### config.mk
export PLATFORM = asap7
export DESIGN_NAME = pcieifc_async_fifo_wr_arb
export DESIGN_NICKNAME = d
export VERILOG_FILES = /design/src/rtl/pcieifc_fifo_arb_pkg.sv /design/src/rtl/pcieifc_rr_pick.sv /design/src/rtl/pcieifc_async_fifo_wr_arb.sv
export SDC_FILE = /design/constraint.sdc
export NUM_CORES = 1
export LEC_CHECK = 0
export BUFFER_PORTS_ARGS = -buffer_cell BUFx2_ASAP7_75t_R
export CAP_MARGIN = 10
export CORE_UTILIZATION = 35
export CORNER = TC
export CTS_CLUSTER_SIZE = 30
export DETAILED_ROUTE_END_ITERATION = 8
export MAX_ROUTING_LAYER = M5
export PLACE_DENSITY_LB_ADDON = 0.15
export SYNTH_ARGS = -nofsm -noshare
export SYNTH_HDL_FRONTEND = slang
export SYNTH_SLANG_ARGS = --single-unit
### constraint.sdc
# times in ps, capacitances in fF
create_clock -name clk -period 538 [get_ports clk]
set_input_delay 26.9 -clock clk [delete_from_list [all_inputs] [get_ports clk]]
set_output_delay 26.9 -clock clk [all_outputs]
set_load 1 [all_outputs]
### src/rtl/pcieifc_fifo_arb_pkg.sv
// Shared types for the pcieifc async FIFO write-port arbiter.
package pcieifc_fifo_arb_pkg;

  typedef enum logic [2:0] {
    ST_IDLE  = 3'd0,
    ST_XFER  = 3'd1,
    ST_DRAIN = 3'd2,
    ST_CLR   = 3'd3,
    ST_DONE  = 3'd4
  } arb_state_e;

  // Free space is ADDR_WIDTH+FREE_PAD_W bits: one bit for the wrap pointer, one so
  // FIFO_DEPTH itself is representable when comparing against len+1.
  localparam int FREE_PAD_W = 2;

endpackage

### src/rtl/pcieifc_rr_pick.sv
// Combinational round-robin picker: first eligible index at or after rr_ptr, cyclically.
module pcieifc_rr_pick #(
  parameter int NUM_REQ = 4,
  parameter int IDX_W   = $clog2(NUM_REQ)
) (
  input  logic [NUM_REQ-1:0] eligible,
  input  logic [IDX_W-1:0]   rr_ptr,
  output logic [NUM_REQ-1:0] onehot,
  output logic [IDX_W-1:0]   idx
);

  logic [IDX_W:0]   sum;
  logic [IDX_W-1:0] cand;

  // Scan farthest offset first so the nearest eligible candidate is the last to overwrite.
  always_comb begin
    onehot = '0;
    idx    = '0;
    sum    = '0;
    cand   = '0;
    for (int k = NUM_REQ-1; k >= 0; k--) begin
      sum = {1'b0, rr_ptr} + (IDX_W+1)'(k);
      if (sum >= (IDX_W+1)'(NUM_REQ)) sum = sum - (IDX_W+1)'(NUM_REQ);
      cand = sum[IDX_W-1:0];
      if (eligible[cand]) begin
        onehot       = '0;
        onehot[cand] = 1'b1;
        idx          = cand;
      end
    end
  end

endmodule

### src/rtl/pcieifc_async_fifo_wr_arb.sv
// Write-domain arbiter for one async FIFO write port: packet-atomic round-robin grants
// gated on whole-packet free space, plus a drain-then-clear flush sequence.
module pcieifc_async_fifo_wr_arb
  import pcieifc_fifo_arb_pkg::*;
#(
  parameter int NUM_REQ    = 4,
  parameter int DATA_WIDTH = 32,
  parameter int ADDR_WIDTH = 5,
  parameter int FIFO_DEPTH = 32,
  parameter int LEN_WIDTH  = 5
) (
  input  logic                            clk,
  input  logic                            rst_n,
  input  logic [NUM_REQ-1:0]              req_valid,
  input  logic [NUM_REQ*LEN_WIDTH-1:0]    req_len,
  input  logic [NUM_REQ*DATA_WIDTH-1:0]   req_data,
  output logic [NUM_REQ-1:0]              gnt,
  output logic [NUM_REQ-1:0]              beat_ack,
  input  logic                            flush_req,
  output logic                            flush_done,
  output logic                            busy,
  input  logic                            wfull,
  input  logic                            wempty,
  input  logic [ADDR_WIDTH:0]             wptr_bin,
  input  logic [ADDR_WIDTH:0]             ptr_bin_r2w,
  output logic                            winc,
  output logic [DATA_WIDTH-1:0]           wdata,
  output logic                            wclr
);

  localparam int PTR_W  = ADDR_WIDTH + 1;
  localparam int FREE_W = ADDR_WIDTH + FREE_PAD_W;
  localparam int IDX_W  = $clog2(NUM_REQ);

  arb_state_e                 state_q, state_d;
  logic [NUM_REQ-1:0]         gnt_q, gnt_d;
  logic [IDX_W-1:0]           rr_ptr_q, rr_ptr_d;
  logic [LEN_WIDTH-1:0]       cnt_q, cnt_d;
  logic                       busy_q, busy_d;
  logic                       wclr_q, wclr_d;
  logic                       flush_done_q, flush_done_d;

  logic [NUM_REQ-1:0][LEN_WIDTH-1:0]  len_a;
  logic [NUM_REQ-1:0][DATA_WIDTH-1:0] data_a;
  logic [NUM_REQ-1:0]         elig, pick_oh;
  logic [IDX_W-1:0]           pick_idx;
  logic [PTR_W-1:0]           used;
  logic [FREE_W-1:0]          free;

  assign len_a  = req_len;
  assign data_a = req_data;

  // r2w lags the real read pointer, so this never overstates free space.
  assign used = wptr_bin - ptr_bin_r2w;
  assign free = FREE_W'(FIFO_DEPTH) - {1'b0, used};

  for (genvar i = 0; i < NUM_REQ; i++) begin : g_elig
    assign elig[i] = req_valid[i] && (free >= FREE_W'(len_a[i]) + FREE_W'(1));
  end

  pcieifc_rr_pick #(.NUM_REQ(NUM_REQ), .IDX_W(IDX_W)) u_pick (
    .eligible (elig),
    .rr_ptr   (rr_ptr_q),
    .onehot   (pick_oh),
    .idx      (pick_idx)
  );

  always_ff @(posedge clk or negedge rst_n) begin
    if (!rst_n) begin
      state_q      <= ST_IDLE;
      gnt_q        <= '0;
      rr_ptr_q     <= '0;
      cnt_q        <= '0;
      busy_q       <= 1'b0;
      wclr_q       <= 1'b0;
      flush_done_q <= 1'b0;
    end else begin
      state_q      <= state_d;
      gnt_q        <= gnt_d;
      rr_ptr_q     <= rr_ptr_d;
      cnt_q        <= cnt_d;
      busy_q       <= busy_d;
      wclr_q       <= wclr_d;
      flush_done_q <= flush_done_d;
    end
  end

  always_comb begin
    state_d  = state_q;
    gnt_d    = gnt_q;
    cnt_d    = cnt_q;
    rr_ptr_d = rr_ptr_q;
    unique case (state_q)
      ST_IDLE: begin
        if (flush_req) begin
          state_d = ST_DRAIN;
        end else if (|elig) begin
          state_d  = ST_XFER;
          gnt_d    = pick_oh;
          cnt_d    = len_a[pick_idx];
          rr_ptr_d = (pick_idx == IDX_W'(NUM_REQ-1)) ? '0 : pick_idx + IDX_W'(1);
        end
      end
      ST_XFER: begin
        if (winc) begin
          if (cnt_q == '0) begin
            state_d = ST_IDLE;
            gnt_d   = '0;
          end else begin
            cnt_d = cnt_q - LEN_WIDTH'(1);
          end
        end
      end
      ST_DRAIN: if (wempty) state_d = ST_CLR;
      ST_CLR:   state_d = ST_DONE;
      ST_DONE:  state_d = ST_IDLE;
      default: begin
        state_d = ST_IDLE;
        gnt_d   = '0;
      end
    endcase
    busy_d       = (state_d != ST_IDLE);
    wclr_d       = (state_d == ST_CLR);
    flush_done_d = (state_d == ST_DONE);
  end

  always_comb begin
    winc     = (state_q == ST_XFER) && !wfull;
    beat_ack = gnt_q & {NUM_REQ{winc}};
    wdata    = '0;
    for (int i = 0; i < NUM_REQ; i++) begin
      if (gnt_q[i]) wdata = wdata | data_a[i];
    end
  end

  assign gnt        = gnt_q;
  assign busy       = busy_q;
  assign wclr       = wclr_q;
  assign flush_done = flush_done_q;

endmodule
=== Word level (Yosys, flattened, before mapping) ===
Cells that the tools add are included.

* Multiplexer cells: 51
* Bitwise operators: 6
* $lt $le $gt $ge: 17
* $add $sub $neg: 15
* Equal/unequal tests: 12
* Reductions and logical operators: 19

{| class="wikitable"
|+ Operators with widths
! cell !! number
|-
| $mux W32 || 4
|-
| $or A32 B32 Y32 || 3
|-
| $mux W4 || 8
|-
| $ge A7 B6 Y1 || 4
|-
| $mux W5 || 5
|-
| $add A5 B1 Y6 const B || 4
|-
| $mux W2 || 9
|-
| $lt A2 B3 Y1 const B || 5
|-
| $mux W3 || 5
|-
| $pmux W3 S4 || 1
|-
| $pmux W4 S3 || 1
|-
| $bmux W5 S2 || 1
|-
| $ne A2 B2 Y1 const B || 5
|-
| $pmux W5 S2 || 1
|-
| $reduce_and A5 Y1 || 2
|-
| $eq A3 B2 Y1 const B || 3
|-
| $ge A3 B3 Y1 const B || 3
|-
| $logic_and A1 B1 Y1 || 9
|-
| $bmux W1 S2 || 4
|-
| $demux W1 S2 || 4
|-
| $ge A2 B1 Y1 const B || 4
|-
| $mux W1 || 8
|-
| $sub A2 B1 Y2 const B || 4
|-
| $sub A6 B6 Y7 const A || 1
|-
| other kinds (19) || 22
|}

* Word-level logic and storage cells: 127
* Output and inout bits: 44
* Input bits: 169
* Register bits after elaboration: 17

=== Logic depth before layout (Yosys ltp) ===
Gate-level depths: netlist (run 1).

* Word-level depth: 15
* Depth in mapped cells: 16
* Depth with buffers taken out: 13

=== Modules after synthesis ===
From an unflattened synthesis (run 1), not the netlist that was laid out.

* Cell total of the unflattened synthesis: 402
* Area total of the unflattened synthesis: 47.560 um2

{| class="wikitable"
|+ Modules (own cells, without submodules)
! module !! area an instance (um2) !! cells an instance !! sequential area each (um2) !! instances
|-
| pcieifc_async_fifo_wr_arb || 44.104 || 370 || 6.065 || 1
|-
| pcieifc_rr_pick || 3.455 || 32 || 0.000 || 1
|}

=== Worst setup path before layout (run 1) ===
Ideal clock, no wire load.

* Path kind: input-to-reg
* Start point: input wptr_bin[0]
* End point: register cnt_q[4]
* Data arrival time: 493.0 ps
* Path slack: 22.1 ps
* Stages on the path: 16
* Data required time: 515.1 ps
* Setup time: 22.9 ps
* Buffers on the path: 3
* Cell sequence: BUFx6f > INVx4 > AO21x1 > AO222x2 > OR3x1 > AO21x1 > XOR2x2 > AO21x1 > AOI221x1 > OA211x2 > BUFx6f > OR3x1 > BUFx6f > OA211x2 > AO22x2 > AOI21x1

* Longest elaborated chain between the ends: 15
* Elaborated cells between the ends (all ways): 30
* Those cells by class: add/sub: 2; order compare: 4; eq/ne: 1; mux: 17; reduce/logical: 6

{| class="wikitable"
|+ Ends and longest elaborated chain
! element !! RTL line !! RTL
|-
| start, declared || pcieifc_async_fifo_wr_arb.sv:24 || <nowiki>input logic [ADDR_WIDTH:0] wptr_bin,</nowiki>
|-
| $sub A6 B6 Y6 (*) || pcieifc_async_fifo_wr_arb.sv:54 || <nowiki>assign used = wptr_bin - ptr_bin_r2w;</nowiki>
|-
| $sub A6 B6 Y7 (*) || pcieifc_async_fifo_wr_arb.sv:55 || <nowiki>assign free = FREE_W'(FIFO_DEPTH) - {1'b0, used};</nowiki>
|-
| $ge A7 B6 Y1 || pcieifc_async_fifo_wr_arb.sv:58 || <nowiki>assign elig[i] = req_valid[i] && (free >= FREE_W'(len_a[i]) + FREE_W'(1));</nowiki>
|-
| $logic_and A1 B1 Y1 || pcieifc_async_fifo_wr_arb.sv:58 ||
|-
| $bmux W1 S2 || pcieifc_rr_pick.sv:25 || <nowiki>if (eligible[cand]) begin</nowiki>
|-
| $mux W1 (not written as such) || pcieifc_rr_pick.sv:25 ||
|-
| $mux W2 (4 in series) || pcieifc_rr_pick.sv:25 ||
|-
| $bmux W5 S2 || pcieifc_async_fifo_wr_arb.sv:100 || <nowiki>cnt_d = len_a[pick_idx];</nowiki>
|-
| $mux W5 (not written as such) || pcieifc_async_fifo_wr_arb.sv:100 ||
|-
| $mux W5 || pcieifc_async_fifo_wr_arb.sv:97 || <nowiki>end else if (|elig) begin</nowiki>
|-
| $mux W5 || pcieifc_async_fifo_wr_arb.sv:95 || <nowiki>if (flush_req) begin</nowiki>
|-
| $pmux W5 S2 || pcieifc_async_fifo_wr_arb.sv:93 || <nowiki>unique case (state_q)</nowiki>
|-
| end signal, assigned || pcieifc_async_fifo_wr_arb.sv:81 || <nowiki>cnt_q <= cnt_d;</nowiki>
|-
| end, declared || pcieifc_async_fifo_wr_arb.sv:38 || <nowiki>logic [LEN_WIDTH-1:0] cnt_q, cnt_d;</nowiki>
|}

Every way passes the cells marked *; elsewhere a longest branch is shown, timed or not. The select of a mux whose other input is x is not followed.
A chain may end at the register's enable or synchronous reset.

=== Final worst setup path (run 1) ===
* Start point: input ptr_bin_r2w[0]
* End point: register cnt_q[0]

* Longest elaborated chain between the ends: 15
* Elaborated cells between the ends (all ways): 30
* Those cells by class: add/sub: 2; order compare: 4; eq/ne: 1; mux: 17; reduce/logical: 6

{| class="wikitable"
|+ Ends and longest elaborated chain
! element !! RTL line !! RTL
|-
| start, declared || pcieifc_async_fifo_wr_arb.sv:25 || <nowiki>input logic [ADDR_WIDTH:0] ptr_bin_r2w,</nowiki>
|-
| $sub A6 B6 Y6 (*) || pcieifc_async_fifo_wr_arb.sv:54 ||
|-
| $sub A6 B6 Y7 (*) || pcieifc_async_fifo_wr_arb.sv:55 ||
|-
| $ge A7 B6 Y1 || pcieifc_async_fifo_wr_arb.sv:58 ||
|-
| $logic_and A1 B1 Y1 || pcieifc_async_fifo_wr_arb.sv:58 ||
|-
| $bmux W1 S2 || pcieifc_rr_pick.sv:25 ||
|-
| $mux W1 (not written as such) || pcieifc_rr_pick.sv:25 ||
|-
| $mux W2 (4 in series) || pcieifc_rr_pick.sv:25 ||
|-
| $bmux W5 S2 || pcieifc_async_fifo_wr_arb.sv:100 ||
|-
| $mux W5 (not written as such) || pcieifc_async_fifo_wr_arb.sv:100 ||
|-
| $mux W5 || pcieifc_async_fifo_wr_arb.sv:97 ||
|-
| $mux W5 || pcieifc_async_fifo_wr_arb.sv:95 ||
|-
| $pmux W5 S2 || pcieifc_async_fifo_wr_arb.sv:93 ||
|}

Marks and branches as above.

==> results of run 1 <==
how the worst min path moves through the flow:
stage                     cells past startpoint      start                    to
after CTS                                     2  flush_req  state_q[1]$_DFF_PN0_
after global placement                        1      rst_n        wclr$_DFF_PN0_
final                                         2  flush_req  state_q[1]$_DFF_PN0_
after global routing                          2  flush_req  state_q[1]$_DFF_PN0_
after detailed placement                      1      rst_n        wclr$_DFF_PN0_
after floorplan                               0      rst_n        busy$_DFF_PN0_
worst max-delay path: cells and delay by family:
kind / cells / cell delay [ps]
simple gates: 5 / 180
buf+inv: 1 / 29
compound gates: 6 / 185
xor+xnor: 2 / 87
cell type report:
type	count	area, um^2	area share
clock buffer	4	0.4811	0.007392
inverter	47	2.143	0.03293
multi-input combinational	311	36.87	0.5665
sequential	16	6.065	0.09319
tap	84	2.449	0.03763
tie	16	0.6998	0.01075
timing repair buffer	223	16.37	0.2516
synth_stat cells, drive strengths merged:
cell type / instances
TIEHI: 1
AO22: 37
NAND3: 1
INV: 47
AO33: 2
AO21: 19
OAI21: 14
NAND2: 17
AOI22: 1
NOR2: 15
AO32: 10
AO222: 2
OA21: 19
AOI21: 4
OA33: 2
OR5: 2
DFFASRHQN: 16
OA211: 20
OR2: 4
AO31: 1
AND2: 16
AO211: 1
OR3: 12
BUF: 21
AND4: 7
AO221: 41
OA31: 2
OAI22: 1
XOR2: 6
OR4: 10
OA22: 1
MAJ: 2
AND3: 19
AOI221: 1
NOR3: 4
AOI211: 1
XNOR2: 17
kinds of logic after synthesis:
family	share of synthesized area
AO/OA/AOI/OAI	0.4820
XOR/XNOR	0.07926
adder cells (fa/ha/maj)	0.005573
buffers and inverters	0.08731
flip-flops	0.1288
other	0.0009288
AND/OR/NAND/NOR	0.2161
metal layers:
| layer | routed length (um) | vias up | GRT usage |
|---|---|---|---|
| M2 | 546 | 2607 | 0.2283 |
| M4 | 209 | 154 | 0.02747 |
| M3 | 697 | 493 | 0.1922 |
| M6 | 0 | 0 | - |
| M5 | 152 | 0 | 0.05558 |
| M1 | - | 1984 | - |
| M7 | 0 | - | - |
stage by stage:
step                power [mW]  cell area [um^2]
CTS                     0.4883             65.09
finish                  0.4879             65.09
detailed placement      0.4602             64.39
global placement        0.4574             64.39
global route            0.5094             65.09
floorplan               0.3760             47.75
power breakdown:
group,switching (mW),internal [mW]
Clock,0.0115,0.0163
Combinational,0.186,0.203
Sequential,0.0168,0.0542
state kept, by name (all words and copies together), names as in the netlist:
signal / cells
busy: 1
cnt_q: 5
gnt: 4
rr_ptr_q: 2
state_q: 3
wclr: 1
timing repair:
| action | CTS | global route |
|---|---|---|
| setup endpoints to repair | 0 | 0 |
| hold endpoints to repair | 17 | 0 |
| hold buffers | 3 | 0 |
==> parameters.txt, run 1 <==
Parameter                              Value

Logic synthesis
  Largest area contributor in the netlist    DFFASRHQNx1_ASAP7_75t_R
  Netlist area before placement    47.09 um^2
  Total of flip-flops plus latches after synthesis    16
  Count of unique library cells instantiated by Yosys    44
  Warning count from the yosys run    1
  Fraction of the yosys area taken by sequential cells    0.1288
  Number of instances in the synthesized netlist    396
  Mean area per synthesized cell    0.1189 um^2
  Cell types occupying the most area after synthesis    DFFASRHQNx1_ASAP7_75t_R, AO221x1_ASAP7_75t_R, AO22x1_ASAP7_75t_R
  Top cell type's share of synthesized area    0.1288

Clock network
  Clock net sink count    16
  CTS-repair resized insts    0
  Clk Latency, worst-skew pair    51 ps
  Clock input transition at the sequential cells of the worst setup and hold paths    19 ps
  Number of buffers on the longest clock path    2
  Post-CTS Setup Inserts    0
  Root buffer cell    BUFx4_ASAP7_75t_R
  CTS tree    built
  Number of buffers added by the clock tree synthesis step    3
  Number of H-tree levels    1

Pwr
  PwrDens    7496 nW/um^2
  Maximum VDD drop    2632 uV
  Static power due to leakage    48.71 nW

Final layout
  Non-filler instance count after layout    701
  Number of antenna diodes    0
  Layout filler cell count    731
  Share of layout cells above drive strength 1    0.5267
  Most used cells in the layout excluding fill and tap cells    BUFx2_ASAP7_75t_R, INVx1_ASAP7_75t_R, AO221x1_ASAP7_75t_R
  Nets@finish    787
  Commonest non-fill, non-tap cell in the layout    BUFx2_ASAP7_75t_R
  Final core utilization    0.4967
  Layout Area Growth over Synthesis    38.21%

STA
  Measured slew at the worst slew-check pin    199.5 ps
  RSZ-0062 raised after global routing    false
  Total negative slack for setup checks    0 ps
  Period utilisation layout    0.8903
  Highest Clock Rate    2088 MHz
  Final worst setup slack    59.01 ps
  Count of endpoints failing hold in the final timing report    0
  Slew Limit Fails    0
  Worst rel slew slack    0.3766
  Clock period minus worst slack    479.0 ps
  Final Setup Violations    0
  Setup skew after layout    2.447 ps
  Worst hold slack after final layout    10.32 ps

Die
  FP Rows    42
  Die area    184.9 um^2
  Die H    13.60 um
  Number of top-level pins    213
  Effective utilization at floorplan    0.3594
  X dimension of the die    13.60 um
  Area inside the core boundary    131.0 um^2

Route
  Post-detailed-routing wire length    1.605 mm
  Total vias in the final route    5,238
  Pre-antenna DRT Iters    4
  Iteration-0 DRC count of the detailed router    210
  Routed Antenna Nets    0
  Routed wirelength normalized by instance count    2.290 um
  Average vias per placed instance    7.472
  Number of remaining DRC errors    0

Critical path
  Arrival time at the worst endpoint    513 ps
  Data required time of the critical path    572 ps
  Largest stage delay on the critical path    61 ps
  R2R Path Start    state_q[2]$_DFF_PN0_
  R2r endpoint    cnt_q[0]$_DFFE_PN0P_
  Launching element of the worst setup path    ptr_bin_r2w[0]
  Crit path to    cnt_q[0]$_DFFE_PN0P_
  CP Max Fanout    12
  Worst path slowest cell    OA211x2_ASAP7_75t_R
  Kind of start point of the critical path    input pin
  Setup slack of the most critical reg-to-reg path    124 ps
  Classification of the worst setup path    in -> reg
  Series of cell instances along the critical path    BUFx2, XOR2x2, OR3x2, NAND3x2, OAI21x1, XNOR2x2, AND3x1, AO21x1, AOI221x1, OR5x1, OA211x2, NAND2x1, OA31x2, OA21x2
  Category of the worst setup path capture point    register
  Worst reg2reg path depth    8

Placement
  Number of cells in the design after placement    694
  Pre-CTS setup slack    8.767 ps
  Gpl congestion    0.6677
  HPWL after detailed placement    1.383 mm
  Quantity of I/O buffers inserted on ports    212

Outcome
  Run status    finished, final reports clean

GRT
  Vias in the first global route    4,911
  Largest net degree at the start of global routing    35
  Total congestion overflow    0
  Global router's overall resource usage    0.1336
  Global-route wire length before repair    2.458 mm

Hold path
  Worst min-delay path class    in -> reg

Job
  Number of max-cap violations    0
Note: power is estimated with default switching activity, not from simulation.
==> run 2, diff against run 1 <==
--- a/config.mk
+++ b/config.mk
@@ -5,6 +5,7 @@
 export SDC_FILE = /design/constraint.sdc
 export NUM_CORES = 1
 export LEC_CHECK = 0
+export ABC_AREA = 1
 export BUFFER_PORTS_ARGS = -buffer_cell BUFx2_ASAP7_75t_R
 export CAP_MARGIN = 10
 export CORE_UTILIZATION = 35
==> parameters.txt, run 2 <==
Parameter                              Value

Outcome
  Run status    finished, final reports clean

Critical path
  Largest stage delay on the critical path    56 ps
  Worst path slowest cell    AO21x1_ASAP7_75t_R
  CP Max Fanout    10
  Classification of the worst setup path    in -> reg
  Arrival time at the worst endpoint    510 ps
  Data required time of the critical path    570 ps
  Cell family with the largest share of critical-path delay    simple AND/OR/NAND/NOR gates
  Series of cell instances along the critical path    BUFx2, XNOR2x2, INVx2, OAI21x1, NOR2x1, OAI21x1, XOR2x2, NAND2x1, NAND2x1, AOI21x1, INVx1, NAND2x1, AND3x1, AND3x1, NOR2x1, NAND2x1, AO21x1, NOR2x1, AOI21x1
  Worst path buffer plus inverter count    3
  Category of the worst setup path capture point    register
  Kind of start point of the critical path    input pin
  Cell repeated most along the worst path    NAND2x1_ASAP7_75t_R

STA
  Slew Limit Fails    0
  Setup skew after layout    2.245 ps
  RSZ-0062 raised after global routing    false
  Total negative slack for setup checks    0 ps
  Worst rel slew slack    0.3415
  Measured slew at the worst slew-check pin    210.7 ps
  Final Setup Violations    0
  Count of endpoints failing hold in the final timing report    0
  Worst hold slack after final layout    11.65 ps
  Highest Clock Rate    2093 MHz
  Period utilisation layout    0.8880
  Clock period minus worst slack    477.8 ps

Clock network
  Clock net sink count    16
  Root buffer cell    BUFx4_ASAP7_75t_R
  Clock input transition at the sequential cells of the worst setup and hold paths    19 ps
  Post-CTS Setup Inserts    0
  CTS-repair resized insts    0
  Number of buffers on the longest clock path    2
  Number of H-tree levels    1
  CTS tree    built
  Number of buffers added by the clock tree synthesis step    3
  Clk Latency, worst-skew pair    50 ps

Pwr
  Proportion of total power due to net switching    0.5271
  Clock power frac    0.030
  PwrDens    9361 nW/um^2
  Maximum VDD drop    2379 uV
  Combinational Power Share    0.865
  Sequential power share    0.104
  Static power due to leakage    53.68 nW
  Switching power summed over all nets    0.3604 mW
  Cell-internal power    0.3233 mW

GRT
  Total congestion overflow    0
  Global-route wire length before repair    2.455 mm
  Largest net degree at the start of global routing    36
  Vias in the first global route    4,910
  Global router's overall resource usage    0.1151

Placement
  Gpl congestion    0.6379
  HPWL after detailed placement    1.386 mm
  Quantity of I/O buffers inserted on ports    212
  Number of cells in the design after placement    795

Route
  Wire length on M3    705 um
  Total vias in the final route    5,395
  Routed wirelength normalized by instance count    1.968 um
  Routed Antenna Nets    0
  Number of remaining DRC errors    0
  Post-detailed-routing wire length    1.576 mm
  M4 WL post-DR    209 um
  Pre-antenna DRT Iters    4
  Iteration-0 DRC count of the detailed router    167
  DRT M2 WL    555 um
  Average vias per placed instance    6.735

Logic synthesis
  Total of flip-flops plus latches after synthesis    16
  Netlist area before placement    54.52 um^2
  Cell types occupying the most area after synthesis    AOI21x1_ASAP7_75t_R, DFFASRHQNx1_ASAP7_75t_R, OAI21x1_ASAP7_75t_R
  Most used flip-flop cell after synthesis    DFFASRHQNx1_ASAP7_75t_R
  Synth top cells by count    INVx1_ASAP7_75t_R, NAND2x1_ASAP7_75t_R, AOI21x1_ASAP7_75t_R
  Most repeated cell in the gate-level netlist after synthesis    INVx1_ASAP7_75t_R
  Number of instances in the synthesized netlist    487
  Fraction of the yosys area taken by sequential cells    0.1113
  Top cell type's share of synthesized area    0.1155
  Count of unique library cells instantiated by Yosys    29
  Largest area contributor in the netlist    AOI21x1_ASAP7_75t_R
  Warning count from the yosys run    1
  Fraction of registers with async set or reset after synthesis    1.000
  Mean area per synthesized cell    0.1119 um^2

Die
  Area inside the core boundary    150.9 um^2
  Die area    209.7 um^2
  X dimension of the die    14.48 um
  Die H    14.48 um
  Effective utilization at floorplan    0.3613
  FP Rows    45
  Number of top-level pins    213

Final layout
  Nets@finish    882
  Layout Area Growth over Synthesis    33.99%
  Number of antenna diodes    0
  Most used cells in the layout excluding fill and tap cells    BUFx2_ASAP7_75t_R, INVx1_ASAP7_75t_R, NAND2x1_ASAP7_75t_R
  Number of flip-flops in the largest register    5
  Commonest non-fill, non-tap cell in the layout    BUFx2_ASAP7_75t_R
  Non-filler instance count after layout    801
  Share of layout cells above drive strength 1    0.4276
  Most flops, register    cnt_q

Job
  Number of max-cap violations    0

Hold path
  Worst min-delay path class    in -> async
run 2: cell count changes after synthesis, moves of 12 or more:
cell	change
OA211x2_ASAP7_75t_R	-18
NAND2x1_ASAP7_75t_R	+41
OAI21x1_ASAP7_75t_R	+33
OA21x2_ASAP7_75t_R	-12
XOR2x2_ASAP7_75t_R	+14
INVx1_ASAP7_75t_R	+18
AOI21x1_ASAP7_75t_R	+50
NOR2x1_ASAP7_75t_R	+28
run 2: kinds of logic (layout without fill, tap and decap cells):
kind of cell,after synthesis,in the layout,synth area share
AO/OA/AOI/OAI,196,196,0.4365
other,1,16,0.0008024
flip-flops,16,16,0.1113
buffers and inverters,87,296,0.08612
adder cells (fa/ha/maj),1,1,0.002407
AND/OR/NAND/NOR,160,160,0.2864
XOR/XNOR,26,26,0.07649
run 2: metal layers:
metal / vias to the layer above / track usage / part of all wire
M7: - / - / 0
M6: 0 / - / 0
M5: 0 / 0.02750 / 0.067
M4: 99 / 0.02414 / 0.13
M3: 376 / 0.1723 / 0.45
M2: 2782 / 0.2064 / 0.35
M1: 2138 / - / -
run 2: area by class of cell:
type	instances	area, um^2
clock buffers	3	0.3062
well taps	90	2.624
multi-input cells	383	43.71
fillers	846	77.86
repair buffers	225	16.55
flip-flops and latches	16	6.065
inverters	68	3.091
tie cells	16	0.6998
run 2: stage by stage:
step	worst slack, ps	area, um^2	power (mW)	utilization
after detailed placement	4.612	72.52	0.6657	0.4806
after global routing	33.07	73.05	0.7213	0.4841
after floorplan	31.35	55.17	0.5435	-
final	60.25	73.05	0.6838	0.4841
after global placement	9.233	72.52	0.6623	0.4806
after CTS	58.50	73.05	0.6870	0.4841
run 2: worst paths after layout:
path	start	to	slack [ps]	cells after the start
setup / recovery	ptr_bin_r2w[2]	cnt_q[2]$_DFFE_PN0P_	60	19
hold / removal	rst_n	wclr$_DFF_PN0_	12	3
setup reg to reg	cnt_q[0]$_DFFE_PN0P_	cnt_q[4]$_DFFE_PN0P_	150	12
hold reg to reg	cnt_q[2]$_DFFE_PN0P_	cnt_q[2]$_DFFE_PN0P_	72	2
max in group asynchronous	rst_n	gnt[1]$_DFFE_PN0P_	502	3
min in group clk	wempty	wclr$_DFF_PN0_	12	3
run 2: tightest hold or removal path, stage by stage:
cell and delay, ps:
BUFx2_ASAP7_75t_R 13, BUFx2_ASAP7_75t_R 16, BUFx2_ASAP7_75t_R 39
run 2: timing repair:
action | 4_1_cts | 5_1_grt
endpoints found under the setup margin | 0 | 0
hold endpoints to repair | 17 | 0
hold buffers | 3 | 0
run 2: power by group through the flow:
| stage | sequential, mW | combinational (mW) | clock [mW] |
|---|---|---|---|
| after CTS | 0.0714 | 0.595 | 0.0210 |
| final | 0.0714 | 0.592 | 0.0206 |
| after floorplan | 0.0671 | 0.476 | 0 |
| after global placement | 0.0721 | 0.590 | 0 |
| after global routing | 0.0728 | 0.626 | 0.0223 |
| after detailed placement | 0.0723 | 0.593 | 0 |
